$ cat src/rtl/regfile_ctrl.sv
// regfile_ctrl : command-driven CPU register file.
//
// Sits between the decode/sequencer stage and the ALU operand/result buses.
// Commands arrive on a valid/ready handshake, one per cycle. Read results leave
// through a registered, back-pressurable port. Three of the registers have fixed
// roles: RV (return value), SP (stack pointer) and F (flags). INCSP and DECSP
// set sticky carry and borrow flags in F. CLEARALL sweeps the file over
// REGISTERS cycles.
//
// Optional feature:
//   `define REGFILE_ZERO_REG_EN : register 0 is hardwired to zero. Reads of
//   index 0 return 0 and writes to index 0 are dropped.
//
// Ports:
//   clk        clock
//   rst_n      asynchronous active-low reset
//   cmd_valid  command valid
//   cmd_ready  command accepted when cmd_valid && cmd_ready
//   cmd_op     opcode
//   cmd_sel    {sel_c, sel_b, sel_a}, latched by LATCHSEL
//   cmd_data   write data for the LATCH* ops
//   rd_valid   read result valid
//   rd_ready   consumer accepts the result
//   rd_data    read result
//   busy       high during the CLEARALL sweep
module regfile_ctrl #(
   parameter int DATA_WIDTH  = 16,
   parameter int REGISTERS   = 8,
   parameter int INDEX_WIDTH = $clog2(REGISTERS),
   parameter int RV_IDX      = REGISTERS - 3,
   parameter int SP_IDX      = REGISTERS - 2,
   parameter int F_IDX       = REGISTERS - 1,
   parameter int SP_STEP     = 2,
   parameter int SP_RESET    = 0
) (
   input  logic                     clk,
   input  logic                     rst_n,
   input  logic                     cmd_valid,
   output logic                     cmd_ready,
   input  logic [3:0]               cmd_op,
   input  logic [3*INDEX_WIDTH-1:0] cmd_sel,
   input  logic [DATA_WIDTH-1:0]    cmd_data,
   output logic                     rd_valid,
   input  logic                     rd_ready,
   output logic [DATA_WIDTH-1:0]    rd_data,
   output logic                     busy
);

`ifdef REGFILE_ZERO_REG_EN
   localparam bit ZERO_REG = 1'b1;
`else
   localparam bit ZERO_REG = 1'b0;
`endif

   typedef enum logic [3:0] {
      OP_NOP      = 4'h0,
      OP_READA    = 4'h1,
      OP_READB    = 4'h2,
      OP_LATCHC   = 4'h3,
      OP_LATCHSEL = 4'h4,
      OP_READSP   = 4'h5,
      OP_READF    = 4'h6,
      OP_READRV   = 4'h7,
      OP_LATCHSP  = 4'h8,
      OP_LATCHF   = 4'h9,
      OP_LATCHRV  = 4'hA,
      OP_INCSP    = 4'hB,
      OP_DECSP    = 4'hC,
      OP_CLEARALL = 4'hE
   } op_e;

   typedef enum logic {
      S_IDLE  = 1'b0,
      S_CLEAR = 1'b1
   } state_e;

   localparam logic [INDEX_WIDTH-1:0] SP_SEL   = INDEX_WIDTH'(SP_IDX);
   localparam logic [INDEX_WIDTH-1:0] F_SEL    = INDEX_WIDTH'(F_IDX);
   localparam logic [INDEX_WIDTH-1:0] RV_SEL   = INDEX_WIDTH'(RV_IDX);
   localparam logic [INDEX_WIDTH-1:0] LAST_SEL = INDEX_WIDTH'(REGISTERS - 1);

   // ---------------------------------------------------------------------------
   // State
   // ---------------------------------------------------------------------------
   logic [DATA_WIDTH-1:0]  regs_q [REGISTERS];
   logic [DATA_WIDTH-1:0]  regs_d [REGISTERS];
   logic [INDEX_WIDTH-1:0] sel_a_q, sel_a_d;
   logic [INDEX_WIDTH-1:0] sel_b_q, sel_b_d;
   logic [INDEX_WIDTH-1:0] sel_c_q, sel_c_d;
   logic [INDEX_WIDTH-1:0] clr_idx_q, clr_idx_d;
   logic                   rd_valid_q, rd_valid_d;
   logic [DATA_WIDTH-1:0]  rd_data_q, rd_data_d;
   state_e                 state_q, state_d;

   // Register-file update requests from the command decoder
   logic                   wr_en;
   logic [INDEX_WIDTH-1:0] wr_idx;
   logic [DATA_WIDTH-1:0]  wr_data;
   logic                   sp_inc, sp_dec, clr_en, clr_last;

   logic                   accept;
   logic [DATA_WIDTH:0]    sp_sum, sp_diff;

   // A stalled result blocks every command, writes included. This keeps
   // commands in order relative to the read that is still waiting.
   assign cmd_ready = (state_q == S_IDLE) && !(rd_valid_q && !rd_ready);
   assign accept    = cmd_valid && cmd_ready;
   assign busy      = (state_q == S_CLEAR);
   assign rd_valid  = rd_valid_q;
   assign rd_data   = rd_data_q;

   // The extra top bit catches the carry out of INCSP and the borrow out of DECSP.
   assign sp_sum  = {1'b0, regs_q[SP_IDX]} + (DATA_WIDTH+1)'(SP_STEP);
   assign sp_diff = {1'b0, regs_q[SP_IDX]} - (DATA_WIDTH+1)'(SP_STEP);

   function automatic logic writable(input logic [INDEX_WIDTH-1:0] idx);
      writable = (int'(idx) < REGISTERS) && !(ZERO_REG && (idx == '0));
   endfunction

   function automatic logic [DATA_WIDTH-1:0] read_reg(input logic [INDEX_WIDTH-1:0] idx);
      if ((int'(idx) >= REGISTERS) || (ZERO_REG && (idx == '0))) read_reg = '0;
      else                                                       read_reg = regs_q[idx];
   endfunction

   // ---------------------------------------------------------------------------
   // Command decode, read port and FSM next state
   // ---------------------------------------------------------------------------
   always_comb begin
      // NOTE: every variable gets a default first, so no path leaves one unassigned
      // and no latch is inferred.
      state_d    = state_q;
      clr_idx_d  = clr_idx_q;
      sel_a_d    = sel_a_q;
      sel_b_d    = sel_b_q;
      sel_c_d    = sel_c_q;
      rd_valid_d = rd_valid_q;
      rd_data_d  = rd_data_q;
      wr_en      = 1'b0;
      wr_idx     = '0;
      wr_data    = cmd_data;
      sp_inc     = 1'b0;
      sp_dec     = 1'b0;
      clr_en     = 1'b0;
      clr_last   = 1'b0;

      // The consumer takes the result. A read accepted in the same cycle
      // overrides this below, so rd_valid stays high.
      if (rd_valid_q && rd_ready) rd_valid_d = 1'b0;

      unique case (state_q)
         S_IDLE: begin
            if (accept) begin
               case (cmd_op)
                  OP_READA:    begin rd_valid_d = 1'b1; rd_data_d = read_reg(sel_a_q); end
                  OP_READB:    begin rd_valid_d = 1'b1; rd_data_d = read_reg(sel_b_q); end
                  OP_READSP:   begin rd_valid_d = 1'b1; rd_data_d = read_reg(SP_SEL);  end
                  OP_READF:    begin rd_valid_d = 1'b1; rd_data_d = read_reg(F_SEL);   end
                  OP_READRV:   begin rd_valid_d = 1'b1; rd_data_d = read_reg(RV_SEL);  end
                  OP_LATCHC:   begin wr_en = 1'b1; wr_idx = sel_c_q; end
                  OP_LATCHSP:  begin wr_en = 1'b1; wr_idx = SP_SEL;  end
                  OP_LATCHF:   begin wr_en = 1'b1; wr_idx = F_SEL;   end
                  OP_LATCHRV:  begin wr_en = 1'b1; wr_idx = RV_SEL;  end
                  OP_LATCHSEL: begin
                     sel_a_d = cmd_sel[INDEX_WIDTH-1:0];
                     sel_b_d = cmd_sel[2*INDEX_WIDTH-1:INDEX_WIDTH];
                     sel_c_d = cmd_sel[3*INDEX_WIDTH-1:2*INDEX_WIDTH];
                  end
                  OP_INCSP:    sp_inc = 1'b1;
                  OP_DECSP:    sp_dec = 1'b1;
                  OP_CLEARALL: begin
                     state_d   = S_CLEAR;
                     clr_idx_d = '0;
                  end
                  default: ;  // NOP and the reserved opcodes
               endcase
            end
         end
         S_CLEAR: begin
            clr_en    = 1'b1;
            clr_last  = (clr_idx_q == LAST_SEL);
            clr_idx_d = clr_idx_q + 1'b1;
            if (clr_last) state_d = S_IDLE;
         end
         default: state_d = S_IDLE;
      endcase
   end

   // ---------------------------------------------------------------------------
   // Register-file next state
   // ---------------------------------------------------------------------------
   always_comb begin
      regs_d = regs_q;
      if (wr_en && writable(wr_idx)) regs_d[wr_idx] = wr_data;
      if (sp_inc) begin
         regs_d[SP_IDX] = sp_sum[DATA_WIDTH-1:0];
         if (sp_sum[DATA_WIDTH]) regs_d[F_IDX][0] = 1'b1;
      end
      if (sp_dec) begin
         regs_d[SP_IDX] = sp_diff[DATA_WIDTH-1:0];
         if (sp_diff[DATA_WIDTH]) regs_d[F_IDX][1] = 1'b1;
      end
      if (clr_en) begin
         regs_d[clr_idx_q] = '0;
         // The sweep has already zeroed SP. The last step restores its reset value.
         if (clr_last) regs_d[SP_IDX] = DATA_WIDTH'(SP_RESET);
      end
   end

   // ---------------------------------------------------------------------------
   // Sequential state
   // ---------------------------------------------------------------------------
   always_ff @(posedge clk or negedge rst_n) begin
      if (!rst_n) begin
         // NOTE: the storage array is reset explicitly because the reset contents
         // of the file (all zero, SP = SP_RESET) are architecturally visible.
         for (int i = 0; i < REGISTERS; i++) begin
            regs_q[i] <= (i == SP_IDX) ? DATA_WIDTH'(SP_RESET) : '0;
         end
         sel_a_q    <= '0;
         sel_b_q    <= '0;
         sel_c_q    <= '0;
         clr_idx_q  <= '0;
         rd_valid_q <= 1'b0;
         rd_data_q  <= '0;
         state_q    <= S_IDLE;
      end else begin
         // NOTE: non-blocking assignments, so every flop samples pre-edge values.
         regs_q     <= regs_d;
         sel_a_q    <= sel_a_d;
         sel_b_q    <= sel_b_d;
         sel_c_q    <= sel_c_d;
         clr_idx_q  <= clr_idx_d;
         rd_valid_q <= rd_valid_d;
         rd_data_q  <= rd_data_d;
         state_q    <= state_d;
      end
   end

endmodule

$ cat config.mk
export PLATFORM = asap7
export DESIGN_NAME = regfile_ctrl
export DESIGN_NICKNAME = d
export VERILOG_FILES = /design/src/rtl/regfile_ctrl.sv
export SDC_FILE = /design/constraint.sdc
export NUM_CORES = 1
export LEC_CHECK = 0
export BUFFER_PORTS_ARGS = -buffer_cell BUFx3_ASAP7_75t_R
export CAP_MARGIN = 20
export CORE_UTILIZATION = 55
export CORNER = BC
export CTS_CLUSTER_DIAMETER = 20
export CTS_CLUSTER_SIZE = 14
export DETAILED_ROUTE_END_ITERATION = 7
export MAX_ROUTING_LAYER = M5
export PLACE_DENSITY_LB_ADDON = 0.1
export SETUP_SLACK_MARGIN = 40.0
export SLEW_MARGIN = 25
export SYNTH_ARGS = -nofsm -noshare
export SYNTH_HDL_FRONTEND = slang
export SYNTH_SLANG_ARGS = --single-unit
$ cat constraint.sdc
# times in ps, capacitances in fF
create_clock -name clk -period 712 [get_ports clk]
set_input_delay 0 -clock clk [delete_from_list [all_inputs] [get_ports clk]]
set_output_delay 0 -clock clk [all_outputs]
set_load 1 [all_outputs]
$ cat asap7_excerpts/config.mk
# Some lines of asap7/config.mk
# The design's config.mk overrides what is set with ?=.
export DONT_USE_CELLS          = *x1p*_ASAP7* *xp*_ASAP7*
export DONT_USE_CELLS          += SDF* ICG*
export IO_PLACER_H             ?= M4
export IO_PLACER_V             ?= M5
export MIN_ROUTING_LAYER       ?= M2
export MIN_CLK_ROUTING_LAYER   ?= M4
export MAX_ROUTING_LAYER       ?= M7
$ cat asap7_excerpts/tech.lef
# Some lines of asap7/lef/asap7_tech_1x_201209.lef
LAYER M1
  TYPE ROUTING ;
  DIRECTION VERTICAL ;
  PITCH 0.036 ;
  WIDTH 0.018 ;
END M1
LAYER M2
  TYPE ROUTING ;
  DIRECTION HORIZONTAL ;
  WIDTH 0.018 ;
  PITCH 0.045 0.036 ;
END M2
LAYER M3
  TYPE ROUTING ;
  DIRECTION VERTICAL ;
  PITCH 0.036 ;
  WIDTH 0.018 ;
END M3
LAYER M4
  TYPE ROUTING ;
  DIRECTION HORIZONTAL ;
  PITCH 0.048 ;
  WIDTH 0.024 ;
END M4
LAYER M5
  TYPE ROUTING ;
  DIRECTION VERTICAL ;
  PITCH 0.048 ;
  WIDTH 0.024 ;
END M5
LAYER M6
  TYPE ROUTING ;
  DIRECTION HORIZONTAL ;
  PITCH 0.064 ;
  WIDTH 0.032 ;
END M6
LAYER M7
  TYPE ROUTING ;
  DIRECTION VERTICAL ;
  PITCH 0.064 ;
  WIDTH 0.032 ;
  TYPE ROUTING ;
  DIRECTION VERTICAL ;
END M7
# Some lines of asap7/lef/asap7sc7p5t_28_R_1x_220121a.lef
SITE asap7sc7p5t
  CLASS CORE ;
  SIZE 0.054 BY 0.270 ;
END asap7sc7p5t
$ cat asap7_excerpts/setRC.tcl
# Some lines of asap7/setRC.tcl
# Resistance in kohm and capacitance in fF, per um of wire. Final timing uses extracted values instead.
set_layer_rc -layer M2 -resistance 4.62311E-02 -capacitance 1.84542E-01
set_layer_rc -layer M3 -resistance 3.63251E-02 -capacitance 1.53955E-01
set_layer_rc -layer M4 -resistance 2.03083E-02 -capacitance 1.89434E-01
set_layer_rc -layer M5 -resistance 1.93005E-02 -capacitance 1.71593E-01
set_layer_rc -layer M6 -resistance 1.18619E-02 -capacitance 1.76146E-01
set_layer_rc -layer M7 -resistance 1.25311E-02 -capacitance 1.47030E-01
set_wire_rc -signal -resistance 3.23151E-02 -capacitance 1.73323E-01
set_wire_rc -clock -resistance 5.13971E-02 -capacitance 1.44549E-01
$ cat asap7_excerpts/cells.lib
/* Parts of the Liberty data used for synthesis and timing (excerpt, values as in the source). It
   holds, for a selection of cell families, the type with the most instances after synthesis of run
   1. Some cells of the worst setup path after synthesis of run 1 are included. Some of that path's
   arcs have their delay table, in full. Where several tables fit an arc's edges, the slowest sets
   its delay; tables that set no delay on this path are left out. All files have the units and
   conditions of the first. Everything else is left out. */
/* asap7/lib/NLDM/asap7sc7p5t_OA_RVT_FF_nldm_211120.lib.gz */
library (asap7sc7p5t_OA_RVT_FF_nldm_211120) {
  delay_model : table_lookup;
  capacitive_load_unit (1,ff);
  leakage_power_unit : "1pW";
  time_unit : "1ps";
  voltage_unit : "1V";
  input_threshold_pct_fall : 50;
  input_threshold_pct_rise : 50;
  nom_temperature : 0;
  nom_voltage : 0.77;
  output_threshold_pct_fall : 50;
  output_threshold_pct_rise : 50;
  slew_lower_threshold_pct_fall : 10;
  slew_lower_threshold_pct_rise : 10;
  slew_upper_threshold_pct_fall : 90;
  slew_upper_threshold_pct_rise : 90;
  operating_conditions (PVT_0P77V_0C) {
    process : 1;
    temperature : 0;
    voltage : 0.77;
  }
  lu_table_template (delay_template_7x7_x1) {
    variable_1 : input_net_transition;
    variable_2 : total_output_net_capacitance;
  }
  cell (OA211x2_ASAP7_75t_R) {
    area : 0.11664;
    leakage_power () {
      value : 109.87;
    }
    pin (Y) {
      direction : output;
      function : "(A1 * B * C) + (A2 * B * C)";
      max_capacitance : 92.16;
      timing () {
        related_pin : "B";
        timing_sense : positive_unate;
        timing_type : combinational;
        when : "(A1 * !A2 * C)";
        cell_rise (delay_template_7x7_x1) {
          index_1 ("5, 10, 20, 40, 80, 160, 320");
          index_2 ("1.44, 2.88, 5.76, 11.52, 23.04, 46.08, 92.16");
          values ( \
            "19.9853, 22.859, 27.6357, 35.9594, 51.4934, 81.8854, 142.439", \
            "21.0047, 23.8775, 28.6563, 36.9866, 52.5196, 82.9174, 143.468", \
            "23.1398, 26.0131, 30.7879, 39.1017, 54.6335, 85.0333, 145.587", \
            "26.4805, 29.3783, 34.2161, 42.6223, 58.17, 88.5883, 149.136", \
            "31.1731, 34.1676, 39.0616, 47.5133, 63.1819, 93.7542, 154.264", \
            "36.3598, 39.571, 44.6272, 53.0895, 68.7343, 99.3143, 159.993", \
            "40.5788, 44.1709, 49.7275, 58.5501, 74.2858, 104.497, 165.414" \
          );
        }
      }
    }
    pin (A1) {
      direction : input;
      capacitance : 0.541166;
    }
    pin (A2) {
      direction : input;
      capacitance : 0.570419;
    }
    pin (B) {
      direction : input;
      capacitance : 0.437017;
    }
    pin (C) {
      direction : input;
      capacitance : 0.447261;
    }
  }
}
/* asap7/lib/NLDM/asap7sc7p5t_SIMPLE_RVT_FF_nldm_211120.lib.gz */
library (asap7sc7p5t_SIMPLE_RVT_FF_nldm_250407) {
  lu_table_template (delay_template_7x7) {
    variable_1 : input_net_transition;
    variable_2 : total_output_net_capacitance;
  }
  cell (NAND2x1_ASAP7_75t_R) {
    area : 0.08748;
    cell_leakage_power : 73.0228;
    leakage_power () {
      value : 73.0228;
    }
    pin (Y) {
      direction : output;
      function : "(!A) + (!B)";
      max_capacitance : 46.08;
      timing () {
        related_pin : "B";
        timing_sense : negative_unate;
        timing_type : combinational;
        cell_rise (delay_template_7x7) {
          index_1 ("5, 10, 20, 40, 80, 160, 320");
          index_2 ("0.72, 1.44, 2.88, 5.76, 11.52, 23.04, 46.08");
          values ( \
            "6.22961, 8.31209, 12.2772, 19.9626, 35.14, 65.3641, 125.764", \
            "7.80387, 9.91639, 13.8902, 21.6295, 36.8554, 67.1283, 127.512", \
            "10.0462, 12.84, 17.2648, 25.0184, 40.2995, 70.6058, 131.058", \
            "13.3297, 16.99, 22.7989, 31.8865, 47.2529, 77.6117, 138.115", \
            "18.2496, 23.0692, 30.6842, 42.7136, 61.0688, 91.7357, 152.261", \
            "25.8527, 32.0535, 42.1948, 58.0262, 82.2779, 119.461, 180.477", \
            "38.1517, 46.3585, 59.5284, 80.5217, 112.785, 161.697, 236.168" \
          );
        }
      }
    }
    pin (A) {
      direction : input;
      capacitance : 1.07898;
    }
    pin (B) {
      direction : input;
      capacitance : 1.08055;
    }
  }
  cell (OR5x1_ASAP7_75t_R) {
    area : 0.11664;
    pin (Y) {
      direction : output;
      function : "(A) + (B) + (C) + (D) + (E)";
      max_capacitance : 46.08;
      timing () {
        related_pin : "E";
        timing_sense : positive_unate;
        timing_type : combinational;
        cell_fall (delay_template_7x7) {
          index_1 ("5, 10, 20, 40, 80, 160, 320");
          index_2 ("0.72, 1.44, 2.88, 5.76, 11.52, 23.04, 46.08");
          values ( \
            "31.5083, 34.6834, 39.835, 48.3359, 63.0679, 90.3514, 143.77", \
            "32.3439, 35.5111, 40.6736, 49.1681, 63.9006, 91.1815, 144.6", \
            "33.7983, 36.968, 42.1233, 50.6051, 65.3382, 92.6386, 146.06", \
            "36.176, 39.3605, 44.5211, 53.0345, 67.7755, 95.0875, 148.482", \
            "39.1863, 42.4702, 47.7857, 56.4203, 71.3412, 98.781, 152.188", \
            "43.464, 46.8916, 52.3713, 61.2829, 76.4368, 104.05, 157.606", \
            "50.9656, 54.6716, 60.5459, 69.905, 85.5438, 113.487, 167.243" \
          );
        }
      }
    }
    pin (A) {
      direction : input;
      capacitance : 0.56734;
    }
    pin (B) {
      direction : input;
      capacitance : 0.522478;
    }
    pin (C) {
      direction : input;
      capacitance : 0.520474;
    }
    pin (D) {
      direction : input;
      capacitance : 0.52088;
    }
    pin (E) {
      direction : input;
      capacitance : 0.561649;
    }
  }
}
/* asap7/lib/NLDM/asap7sc7p5t_SEQ_RVT_FF_nldm_220123.lib */
library (asap7sc7p5t_SEQ_RVT_FF_nldm_220123) {
  cell (DFFASRHQNx1_ASAP7_75t_R) {
    area : 0.37908;
    leakage_power () {
      value : 190.671;
    }
    pin (QN) {
      direction : output;
      function : "IQN";
      max_capacitance : 46.08;
    }
    pin (CLK) {
      direction : input;
      capacitance : 0.503152;
    }
    pin (D) {
      direction : input;
      capacitance : 0.623429;
    }
    pin (RESETN) {
      direction : input;
      capacitance : 0.802909;
    }
    pin (SETN) {
      direction : input;
      capacitance : 1.16446;
    }
    ff (IQN,IQNN) {
      clear : "!SETN";
      clocked_on : "CLK";
      next_state : "!D";
      preset : "!RESETN";
    }
  }
}
# --- Word level (Yosys, flattened, before mapping) ---
# Index checks and enable logic that the tools add are counted.
totals:
  elab_cells: 107
  output_inout_bits: 19
  regBits: 158
op_classes:
  n_eq_ne: 16
  n_reduce_logical: 14
  order_cmp: 6
  bitwise: 7
  muxes: 46
  addsub: 3
op_table:
  columns: ["cell", "count"]
  rows:
  - ["$mux 128", 2]
  - ["$mux 16", 9]
  - ["$and 128x128->128", 1]
  - ["$bwmux 128", 1]
  - ["$not 128->128", 1]
  - ["$bmux 16 s3", 2]
  - ["$demux 16 s3", 2]
  - ["$pmux 16 s5", 1]
  - ["$eq 4x4->1 const B", 6]
  - ["$mux 1", 22]
  - ["$add 16x2->17 const B", 1]
  - ["$sub 16x2->17 const B", 1]
  - ["$eq 4x3->1 const B", 4]
  - ["$ge 4x4->1 const B", 4]
  - ["$not 3->4", 4]
  - ["$mux 3", 4]
  - ["$pmux 3 s4", 1]
  - ["$eq 4x2->1 const B", 2]
  - ["$lt 4x1->1 const B", 2]
  - ["$logic_and 1x1->1", 6]
  - ["$pmux 3 s2", 1]
  - ["$reduce_and 3->1", 2]
  - ["$reduce_bool 5->1", 1]
  - ["$reduce_or 5->1", 1]
  - ["other kinds (10)", 11]

# --- Longest topological paths before layout ---
# Gate-level depths: netlist of run 1.
logic_depth:
  ltp_word: 19
  depth_mapped: 9
  ltp_nobuf: 6

# --- Least setup slack after synthesis of run 1 ---
# OpenSTA, ideal clock, no wires.
synth_timing:
  path_type: "reg2reg"
  start: "register state_q (netlist: busy)"
  end: "register regs_q[69] (netlist bit)"
  arrival_ps: 220.9
  path_buffers: 3
  path_stages_with_launch: 10
  synth_period_minus_slack_ps: 235.6
  slack_ps: 476.4
  t_required_ps: 697.2
  cell_sequence: "DFFASRHQNx1 -> BUFx6f -> OA211x2 -> NAND2x1 -> OR3x2 -> OR5x1 -> BUFx6f -> BUFx12f -> NAND2x1 -> OA211x2"
synth_lines:
  columns: ["item", "line_no", "source"]
  rows:
  - ["start: declaration", "93", "state_e state_q, state_d;"]
  - ["start signal: assignment", "235", "state_q <= state_d;"]
  - ["end signal: indexed assignment", "217", "regs_q[i] <= (i == SP_IDX) ? DATA_WIDTH'(SP_RESET) : '0;"]
  - ["end signal: assignment", "228", "regs_q <= regs_d;"]
  - ["end: declaration", "85", "logic [DATA_WIDTH-1:0] regs_q [REGISTERS];"]

# --- Worst setup path after layout of run 1 ---
layout_timing:
  start: "register sel_a_q[0]"
  end: "register rd_data_q[0] (netlist: rd_data[0])"
layout_via:
  elab_chain_len: 5
layout_rtl:
  columns: ["item", "line_no", "source"]
  rows:
  - ["start: declaration", "87", "logic [INDEX_WIDTH-1:0] sel_a_q, sel_a_d;"]
  - ["start signal: assignment", "229", "sel_a_q <= sel_a_d;"]
  - ["$not 3->4 (not written as such)", "122", "else read_reg = regs_q[idx];"]
  - ["$bmux 16 s3", "122", null]
  - ["$mux 16 (not written as such) (2 in a row)", "122", null]
  - ["$pmux 16 s5", "153", "case (cmd_op)"]
  - ["end signal: assignment", "234", "rd_data_q <= rd_data_d;"]
  - ["end: declaration", "92", "logic [DATA_WIDTH-1:0] rd_data_q, rd_data_d;"]
# No other way between the ends. The select of a mux whose other input is x is not followed.
# A chain may end at the register's enable or synchronous reset.

# --- Cells and area after synthesis of run 1, for the excerpt's cell types ---
synth_cell_usage:
  columns: ["cell_type", "count", "total_area_um2"]
  rows:
  - ["NAND2x1", 280, 24.494]
  - ["OA211x2", 257, 29.976]
  - ["DFFASRHQNx1", 158, 59.895]
  - ["OR5x1", 3, 0.350]
  - ["other types (40)", 579, 50.345]
  - ["all cells", 1277, 165.060]

# --- Worst setup path after synthesis of run 1, arc by arc ---
# OpenSTA, ideal clock, no wires.
synth_path_start:
  path_type: "reg2reg"
  launch_clk_at_ps: 0.0
synth_path_arcs:
  columns: ["cell_type", "pins", "edge_in_out", "input_transition_ps", "load_cap_fF", "arc_delay_ps"]
  rows:
  - ["DFFASRHQNx1", "CLK->QN", "rise->rise", 0.0, 1.33, 38.4]
  - ["BUFx6f", "A->Y", "rise->rise", 17.7, 5.49, 16.2]
  - ["OA211x2", "B->Y", "rise->rise", 9.1, 3.35, 24.5]
  - ["NAND2x1", "B->Y", "rise->fall", 16.1, 2.62, 12.1]
  - ["OR3x2", "B->Y", "fall->fall", 16.5, 5.53, 33.7]
  - ["OR5x1", "E->Y", "fall->fall", 20.5, 1.33, 36.5]
  - ["BUFx6f", "A->Y", "fall->fall", 14.8, 8.00, 17.5]
  - ["BUFx12f", "A->Y", "fall->fall", 10.4, 10.81, 15.5]
  - ["NAND2x1", "B->Y", "fall->rise", 9.0, 0.44, 6.7]
  - ["OA211x2", "B->Y", "rise->rise", 11.5, 0.62, 19.7]
synth_capture:
  arrival_ps: 220.9
  t_required_ps: 697.2
  slack_ps: 476.4

==> impl_metrics.env, run 1 <==
export IMPL_ys_flop_type="DFFASRHQNx1"
export IMPL_cts_buffers=17
export IMPL_dr_wl_m3_mm=2.32
export IMPL_gp_congestion=0.681
export IMPL_grt_usage_pct=19.3
export IMPL_num_fill_cells=1628
export IMPL_syn2layout_area_growth_pct=14.3
export IMPL_cp_cell_sequence="BUFx6f > NAND2x1 > OA211x2 > OR3x1 > AND3x1 > OR3x1 > AND2x2"
export IMPL_period_needed_ps=376
export IMPL_crit_path_end_kind="flop"
export IMPL_dp_cells=1501
export IMPL_viasPerCell=8.24
export IMPL_layout_setup_ws_ps=336
export IMPL_yosys_area_top_type="DFFASRHQNx1"
export IMPL_core_sq_um=294
export IMPL_overflow=0
export IMPL_start_util_pct=56.2
export IMPL_clk_latency_ps=65
export IMPL_final_cells=1681
export IMPL_wirelength_mm=4.49
export IMPL_maxSlewViolCount=0
export IMPL_hold_path_class="input port to flop"
export IMPL_min_path_cells=5
export IMPL_yosysSeqAreaShare_pct=36.3
export IMPL_cts_sinks=158
export IMPL_max_clock_path_buffers=2
export IMPL_worst_hold_slack_ps=2.95
export IMPL_power_leakage_uw=0.106
export IMPL_pin_count=52
export IMPL_grt_pass1_wl_mm=6.78
export IMPL_crit_path_start_kind="flop"
export IMPL_crit_type="flop to flop"
export IMPL_maxCapViolCount=0
export IMPL_worstPathMaxFanout=100
export IMPL_htreeDepth=4
export IMPL_pre_cts_ws_ps=360
export IMPL_cp_data_required_time_ps=761
export IMPL_multi_input_area_sq_um=90.8
export IMPL_max_stage_delay_ps=114
export IMPL_post_route_period_util_pct=52.8
export IMPL_cellPowerDensity_nw_per_um2=10200
export IMPL_firstDrtPassIters=4
export IMPL_tightest_slew_ps=236
export IMPL_setup_viol=0
export IMPL_tns_ps=0
export IMPL_yosysWarnings=1
export IMPL_critPathMostFrequentCell="OR3x1"
export IMPL_grt_max_degree=130
export IMPL_synthDistinctLibCells=44
export IMPL_routed_via_count=13800
export IMPL_synth_avg_cell_area_sq_um=0.129
export IMPL_hold_violations=0
export IMPL_die_w_um=19.3
export IMPL_remaining_drc_errors=0
export IMPL_rows=63
export IMPL_ir_worst_vdd_mv=3.34
export IMPL_wl_per_cell_um=2.67
export IMPL_cpMaxStageDelayCell="DFFASRHQNx1"
export IMPL_grt_pass1_vias=12100
export IMPL_ff2ff_path_depth=7
export IMPL_max_slew_margin_pct=26.2
export IMPL_regArea_sq_um=59.9
export IMPL_fin_nets=1575
export IMPL_cts_resized=0
export IMPL_layout_drive_gt1_share_pct=38.5
export IMPL_ys_async_sr_fraction_pct=100
export IMPL_synth_top_area_share_pct=36.3
export IMPL_clock_fmax_ghz=2.66
export IMPL_die_area_sq_um=373
export IMPL_cp_arrival_ps=424
export IMPL_utilization_pct=64.2
export IMPL_diodes=0
export IMPL_finClkSkew_ps=4.60
export IMPL_dieHeight_um=19.3
export IMPL_place_hpwl_mm=2.65
export IMPL_io_buffers=51
export IMPL_drtIter0Drc=388
export IMPL_drtAntennaViolNets=0
export IMPL_syn_inst=1277
export IMPL_clk_pin_slew_ps=16
export IMPL_synth_top_cells_by_area="DFFASRHQNx1 36%, OA211x2 18%, NAND2x1 15%"
export IMPL_rsz0062_at_grt="false"
export IMPL_cts_root_buf="BUFx4"
export IMPL_ys_seq_elements=158
export IMPL_status="finished, final reports clean"
export IMPL_syn_area_sq_um=165
export IMPL_cts_tree="built"
export IMPL_wl_m4_um=612
export IMPL_wl_m2_mm=1.50
## worst max-delay path: cells and delay by family, from the launching register on
family	cells	cell delay (ps)
AND/OR/NAND/NOR	5	95
AO/OA/AOI/OAI	1	24
buffers and inverters	1	55
flip-flops	1	114
## where the power goes
| part | total (uW) | switching, uW | internal, uW |
|---|---|---|---|
| clock | 305 | 137 | 168 |
| sequential | 623 | 190 | 433 |
| combinational | 992 | 419 | 573 |
| total | 1920 | 746 | 1170 |
## synthesized netlist by cell type, drive strengths merged (2+ instances only)
master     instances
AND2              44
AND3              27
AND4              14
AND5               2
AO21              32
AO22               3
AO221              2
AO32              18
AOI21              3
BUF              118
DFFASRHQN        158
INV              111
NAND2            281
NOR2              11
OA21              23
OA211            257
OA31               7
OA33               2
OAI21              6
OAI22             17
OR2                6
OR3              101
OR4               13
OR5                3
XNOR2             11
## metal layers
layer	track usage, %	up-vias	share of wire (%)
M1	-	4890	-
M6	-	0	0
M4	3.88	71	14
M7	-	-	0
M3	31.5	1165	52
M2	34.5	7718	33
M5	1.84	0	1.1
## cell type report
type	instances	area share, %
clock inverter	8	0.356
multi-input combinational	889	48.2
timing repair buffer	207	9.28
clock buffer	24	2.25
tie	158	3.66
inverter	111	2.58
tap	126	1.95
sequential	158	31.8
## cell usage in the layout (no fill, tap or decap), drive strengths merged, types with 2 or more instances in the layout
cell type  instances
NAND2            281
OA211            257
BUF              231
DFFASRHQN        158
TIEHI            158
INV              119
OR3              101
AND2              44
AO21              32
AND3              27
OA21              23
AO32              18
OAI22             17
AND4              14
OR4               13
NOR2              11
XNOR2             11
OA31               7
OR2                6
OAI21              6
OR5                3
AO22               3
AOI21              3
AND5               2
OA33               2
AO221              2
## registers in the layout (all words and copies together), names as in the netlist
name,cells
rd_data,16
clr_idx_q,3
sel_c_q,3
sel_a_q,3
sel_b_q,3
rd_valid,1
busy,1
regs_q,128
## metrics by stage
stage | instance area, sq um | power, uW
after detailed placement | 172 | 1570
final | 189 | 1920
after global placement | 171 | 1560
after floorplan | 172 | 1440
after global routing | 189 | 1970
after CTS | 187 | 1900
## cells by family after synthesis
kind of cell | share of synthesized area, %
flip-flops | 36.3
XOR/XNOR | 1.17
AND/OR/NAND/NOR | 27.2
AO/OA/AOI/OAI | 26.6
other | 0.0265
buffers and inverters | 8.67
## what timing repair did
item / CTS / global route
setup buffers: 0 / 0
hold buffers: 140 / 1
hold endpoints to repair: 298 / 1
setup endpoints to repair: 0 / 0
## path summary, 6_finish.rpt
check                            start     endpoint  slack (ps)
hold / removal             cmd_data[5]   regs_q[53]           3
setup reg to reg            sel_a_q[0]   rd_data[0]         336
setup / recovery            sel_a_q[0]   rd_data[0]         336
max in group asynchronous        rst_n   rd_data[1]         613
hold reg to reg            rd_data[10]  rd_data[10]          50
min in group asynchronous        rst_n  regs_q[107]          13
Power figures use the tool's default switching activity.
==> run 2: changes to the inputs <==
- clock period: 712 -> 367 ps (I/O delays scaled with it)
==> impl_metrics.env, run 2 (same netlist as run 1, synthesis figures left out) <==
export IMPL_worstPathMaxFanout=15
export IMPL_firstDrtPassIters=4
export IMPL_cts_setup_buffers=0
export IMPL_grt_pass1_wl_mm=6.82
export IMPL_pre_cts_ws_ps=86.5
export IMPL_worst_hold_slack_ps=1.09
export IMPL_layout_drive_gt1_share_pct=38.5
export IMPL_num_fill_cells=1595
export IMPL_routed_via_count=14000
export IMPL_grt_max_degree=85
export IMPL_cp_data_required_time_ps=415
export IMPL_period_needed_ps=288
export IMPL_cpMaxStageDelayCell="OR5x1"
export IMPL_drtIter0Drc=372
export IMPL_crit_type="flop to flop"
export IMPL_remaining_drc_errors=0
export IMPL_core_sq_um=294
export IMPL_maxSlewViolCount=0
export IMPL_crit_path_end_kind="flop"
export IMPL_setup_viol=0
export IMPL_die_area_sq_um=373
export IMPL_rows=63
export IMPL_syn2layout_area_growth_pct=14.0
export IMPL_overflow=0
export IMPL_cellPowerDensity_nw_per_um2=19900
export IMPL_ir_worst_vdd_mv=7.24
export IMPL_place_hpwl_mm=2.81
export IMPL_diodes=0
export IMPL_post_route_period_util_pct=78.4
export IMPL_clock_fmax_ghz=3.48
export IMPL_mostFrequentLayoutCells="280 x NAND2x1, 257 x OA211x2, 158 x DFFASRHQNx1, 158 x TIEHIx1, 130 x BUFx2"
export IMPL_max_slew_margin_pct=19.8
export IMPL_wirelength_mm=4.58
export IMPL_grt_pass1_vias=12100
export IMPL_tns_ps=0
export IMPL_clk_latency_ps=66
export IMPL_cp_arrival_ps=336
export IMPL_tightest_slew_ps=257
export IMPL_io_buffers=51
export IMPL_drtAntennaViolNets=0
export IMPL_final_common_cell="NAND2x1"
export IMPL_finClkSkew_ps=5.53
export IMPL_dieHeight_um=19.3
export IMPL_hold_path_class="input port to flop"
export IMPL_utilization_pct=64.0
export IMPL_power_leakage_uw=0.104
export IMPL_fin_nets=1576
export IMPL_start_util_pct=56.2
export IMPL_grt_usage_pct=19.4
export IMPL_wl_per_cell_um=2.72
export IMPL_largest_reg_flops=128
export IMPL_max_stage_delay_ps=85
export IMPL_cp_cell_sequence="OA211x2 > NAND2x1 > OR3x2 > OR5x1 > NAND2x1 > OA211x2"
export IMPL_cts_tree="built"
export IMPL_max_clock_path_buffers=2
export IMPL_layout_setup_ws_ps=79.4
export IMPL_cts_sinks=158
export IMPL_top_register="regs_q"
export IMPL_rsz0062_at_grt="false"
export IMPL_crit_path_start_kind="flop"
export IMPL_cts_root_buf="BUFx4"
export IMPL_htreeDepth=4
export IMPL_clk_pin_slew_ps=14
export IMPL_hold_violations=0
export IMPL_die_w_um=19.3
export IMPL_viasPerCell=8.33
export IMPL_pin_count=52
export IMPL_maxCapViolCount=0
export IMPL_status="finished, final reports clean"
export IMPL_cts_buffers=17
export IMPL_gp_congestion=0.690
export IMPL_cts_resized=0
## run 2: worst paths after layout
path,start,endpoint,slack [ps],cells past startpoint
max,busy,regs_q[69],79,6
min,cmd_data[10],regs_q[122],1,5
max reg2reg,busy,regs_q[69],79,6
min reg2reg,rd_data[4],rd_data[4],50,2
max in group asynchronous,rst_n,rd_data[6],236,7
min in group asynchronous,rst_n,regs_q[63],3,6
## run 2: timing repair
| action | 4_1_cts | 5_1_grt |
|---|---|---|
| endpoints found under the setup margin | 0 | 0 |
| endpoints found under the hold margin | 279 | 0 |
| hold buffers | 129 | 0 |
## run 2: report_power, final
part           internal (uW)  switching (uW)  leakage [uW]  total, uW
clock                    328             283       0.00459        612
sequential               840             311        0.0173       1150
combinational           1110             877        0.0826       1980
## run 2: cell type report
| type | instances | area, sq um | area share, % |
|---|---|---|---|
| multi-input combinational | 889 | 90.8 | 48.3 |
| sequential | 158 | 59.9 | 31.8 |
| timing repair buffer | 208 | 16.7 | 8.86 |
| tie | 158 | 6.91 | 3.67 |
| inverter | 111 | 4.87 | 2.59 |
| clock buffer | 22 | 4.14 | 2.20 |
| tap | 126 | 3.67 | 1.95 |
| clock inverter | 10 | 1.15 | 0.612 |
## run 2: worst max-delay path: cells and delay by family (launching register included)
kind | cells | cell delay, ps
simple gates | 4 | 154
flops | 1 | 59
compound gates | 2 | 54
## run 2: metrics by stage
stage	area (sq um)	power [uW]	instances
2_1_floorplan	172	2790	1434
3_3_place_gp	173	3040	1521
3_5_place_dp	173	3050	1521
4_1_cts	188	3710	1682
5_1_grt	188	3840	1682
6_report	188	3750	1682
## run 2: per-layer routing
metal | share of wire (%) | wire length, um | up-vias | track usage [%]
M1 | - | - | 4891 | -
M7 | 0 | 0 | - | -
M6 | 0 | 0 | 0 | -
M3 | 51 | 2350 | 1210 | 31.9
M4 | 14 | 649 | 89 | 4.26
M5 | 1.7 | 76 | 0 | 2.11
M2 | 33 | 1500 | 7828 | 34.1
==> run 3: changes to the inputs <==
- clock period: 367 -> 275 ps (I/O delays scaled with it)
==> impl_metrics.env, run 3 (same netlist as run 1, synthesis figures left out) <==
export IMPL_tns_ps=0
export IMPL_worstPathMaxFanout=32
export IMPL_period_needed_ps=251
export IMPL_clk_latency_ps=66
export IMPL_fin_nets=1617
export IMPL_clock_fmax_ghz=3.99
export IMPL_dpl_cell_area_sq_um=176
export IMPL_top_register="regs_q"
export IMPL_clk_pin_slew_ps=17
export IMPL_pin_count=52
export IMPL_die_w_um=19.3
export IMPL_firstDrtPassIters=4
export IMPL_num_fill_cells=1605
export IMPL_drtAntennaViolNets=0
export IMPL_cts_tree="built"
export IMPL_max_clock_path_buffers=2
export IMPL_multi_input_area_sq_um=91.2
export IMPL_layout_drive_gt1_share_pct=40.4
export IMPL_place_hpwl_mm=2.97
export IMPL_regArea_sq_um=59.9
export IMPL_cp_cell_sequence="OA211x2 > NAND2x2 > OR3x1 > OR3x1 > BUFx6f > NAND2x1 > OA211x2"
export IMPL_clockPowerShare_pct=16.0
export IMPL_routed_top_layer="M5"
export IMPL_wl_per_cell_um=2.74
export IMPL_rsz0062_at_grt="false"
export IMPL_post_route_period_util_pct=91.2
export IMPL_maxCapViolCount=0
export IMPL_grt_max_degree=93
export IMPL_grt_usage_pct=20.0
export IMPL_htreeDepth=4
export IMPL_wl_m4_um=736
export IMPL_setup_viol=0
export IMPL_power_frac_comb_pct=55.6
export IMPL_remaining_drc_errors=0
export IMPL_p_sw_share_pct=39.4
export IMPL_hold_path_class="input port to flop"
export IMPL_grt_pass1_vias=12200
export IMPL_path_delay_family="simple AND/OR/NAND/NOR gates"
export IMPL_finClkSkew_ps=5.45
export IMPL_cts_buffers=17
export IMPL_cpMaxStageDelayCell="DFFASRHQNx1"
export IMPL_crit_type="flop to flop"
export IMPL_seqPwrFrac_pct=28.4
export IMPL_maxSlewViolCount=0
export IMPL_largest_reg_flops=128
export IMPL_cp_arrival_ps=299
export IMPL_wirelength_mm=4.72
export IMPL_drtIter0Drc=490
export IMPL_crit_path_end_kind="flop"
export IMPL_io_buffers=51
export IMPL_cellPowerDensity_nw_per_um2=26500
export IMPL_mostFrequentLayoutCells="279 x NAND2x1, 257 x OA211x2, 158 x DFFASRHQNx1, 158 x TIEHIx1, 127 x BUFx2"
export IMPL_die_area_sq_um=373
export IMPL_dieHeight_um=19.3
export IMPL_cp_data_required_time_ps=323
export IMPL_cp_num_buf_inv=1
export IMPL_max_stage_delay_ps=44
export IMPL_final_common_cell="NAND2x1"
export IMPL_syn2layout_area_growth_pct=17.1
export IMPL_crit_path_start_kind="flop"
export IMPL_start_util_pct=56.2
export IMPL_overflow=0
export IMPL_core_sq_um=294
export IMPL_routed_via_count=14200
export IMPL_viasPerCell=8.22
export IMPL_cts_sinks=158
export IMPL_diodes=0
export IMPL_rows=63
export IMPL_grt_pass1_wl_mm=6.94
export IMPL_power_leakage_uw=0.110
export IMPL_gp_congestion=0.670
export IMPL_cts_root_buf="BUFx4"
export IMPL_status="finished, final reports clean"
export IMPL_max_slew_margin_pct=36.7
export IMPL_p_sw_uw=2020
export IMPL_ir_worst_vdd_mv=10.4
export IMPL_wl_m2_mm=1.50
export IMPL_hold_violations=0
export IMPL_tightest_slew_ps=203
export IMPL_dr_wl_m3_mm=2.34
export IMPL_p_int_uw=3100
export IMPL_final_area_sq_um=193
run 3: cell types whose count changed in the layout (fill, tap and decap cells not counted), moves of 3 or more:
cell and delta:
OR3x2 +5, BUFx2 -3, BUFx6f +5, INVx3 -3, INVx4 +3, BUFx3 +29
BUFx4f +3, BUFx8 -4
run 3: power by group through the flow:
stage | clock network, uW | logic, uW | registers, uW
2_1_floorplan | 0 | 2350 | 1370
3_3_place_gp | 0 | 2630 | 1480
3_5_place_dp | 0 | 2660 | 1480
4_1_cts | 818 | 2750 | 1450
5_1_grt | 843 | 2940 | 1470
6_report | 818 | 2850 | 1450
run 3: routing by layer:
| metal | vias to the layer above | global-route usage [%] |
|---|---|---|
| M4 | 114 | 4.63 |
| M7 | - | - |
| M3 | 1236 | 31.5 |
| M1 | 4979 | - |
| M2 | 7828 | 35.1 |
| M6 | 0 | - |
| M5 | 0 | 3.64 |
run 3: area by class of cell:
class,count,share of cell area [%]
clock buffers,20,2.02
multi-input cells,892,47.2
repair buffers,246,11.0
well taps,126,1.90
tie cells,158,3.58
inverters,111,2.52
flip-flops and latches,158,31.0
clock inverters,12,0.724
run 3: path summary, 6_finish.rpt:
| path | slack [ps] | endpoint | cells after the start | start |
|---|---|---|---|---|
| hold / removal | 2 | regs_q[59] | 5 | cmd_data[11] |
| hold reg to reg | 50 | rd_data[15] | 2 | rd_data[15] |
| max in group asynchronous | 197 | regs_q[21] | 7 | rst_n |
| min in group asynchronous | 5 | regs_q[91] | 7 | rst_n |
| setup / recovery | 24 | regs_q[113] | 7 | rd_valid |
| setup reg to reg | 24 | regs_q[113] | 7 | rd_valid |
run 3: per-stage QoR:
stage,power [uW],hold slack (ps),worst slack (ps),utilization [%],std cells
floorplan,3720,-16.9,41.8,-,1434
global placement,4100,4.39,31.7,59.9,1544
detailed placement,4130,4.41,31.9,59.9,1544
CTS,5020,0.110,39.0,65.2,1712
global route,5260,0.618,27.7,65.7,1723
finish,5120,1.89,24.3,65.7,1723
run 3: timing repair:
item | 4_1_cts | 5_1_grt
gates resized for setup | 3 | 10
setup endpoints to repair | 70 | 73
hold endpoints to repair | 304 | 0
hold buffers | 126 | 0
gates cloned | 3 | 3
setup buffers | 7 | 8
pin swaps | 4 | 6
run 3: worst reg2reg max path: stages, from the launching register on:
cell and delay (ps):
DFFASRHQNx1 44, OA211x2 29, NAND2x2 12, OR3x1 30, OR3x1 26, BUFx6f 19, NAND2x1 51, OA211x2 22
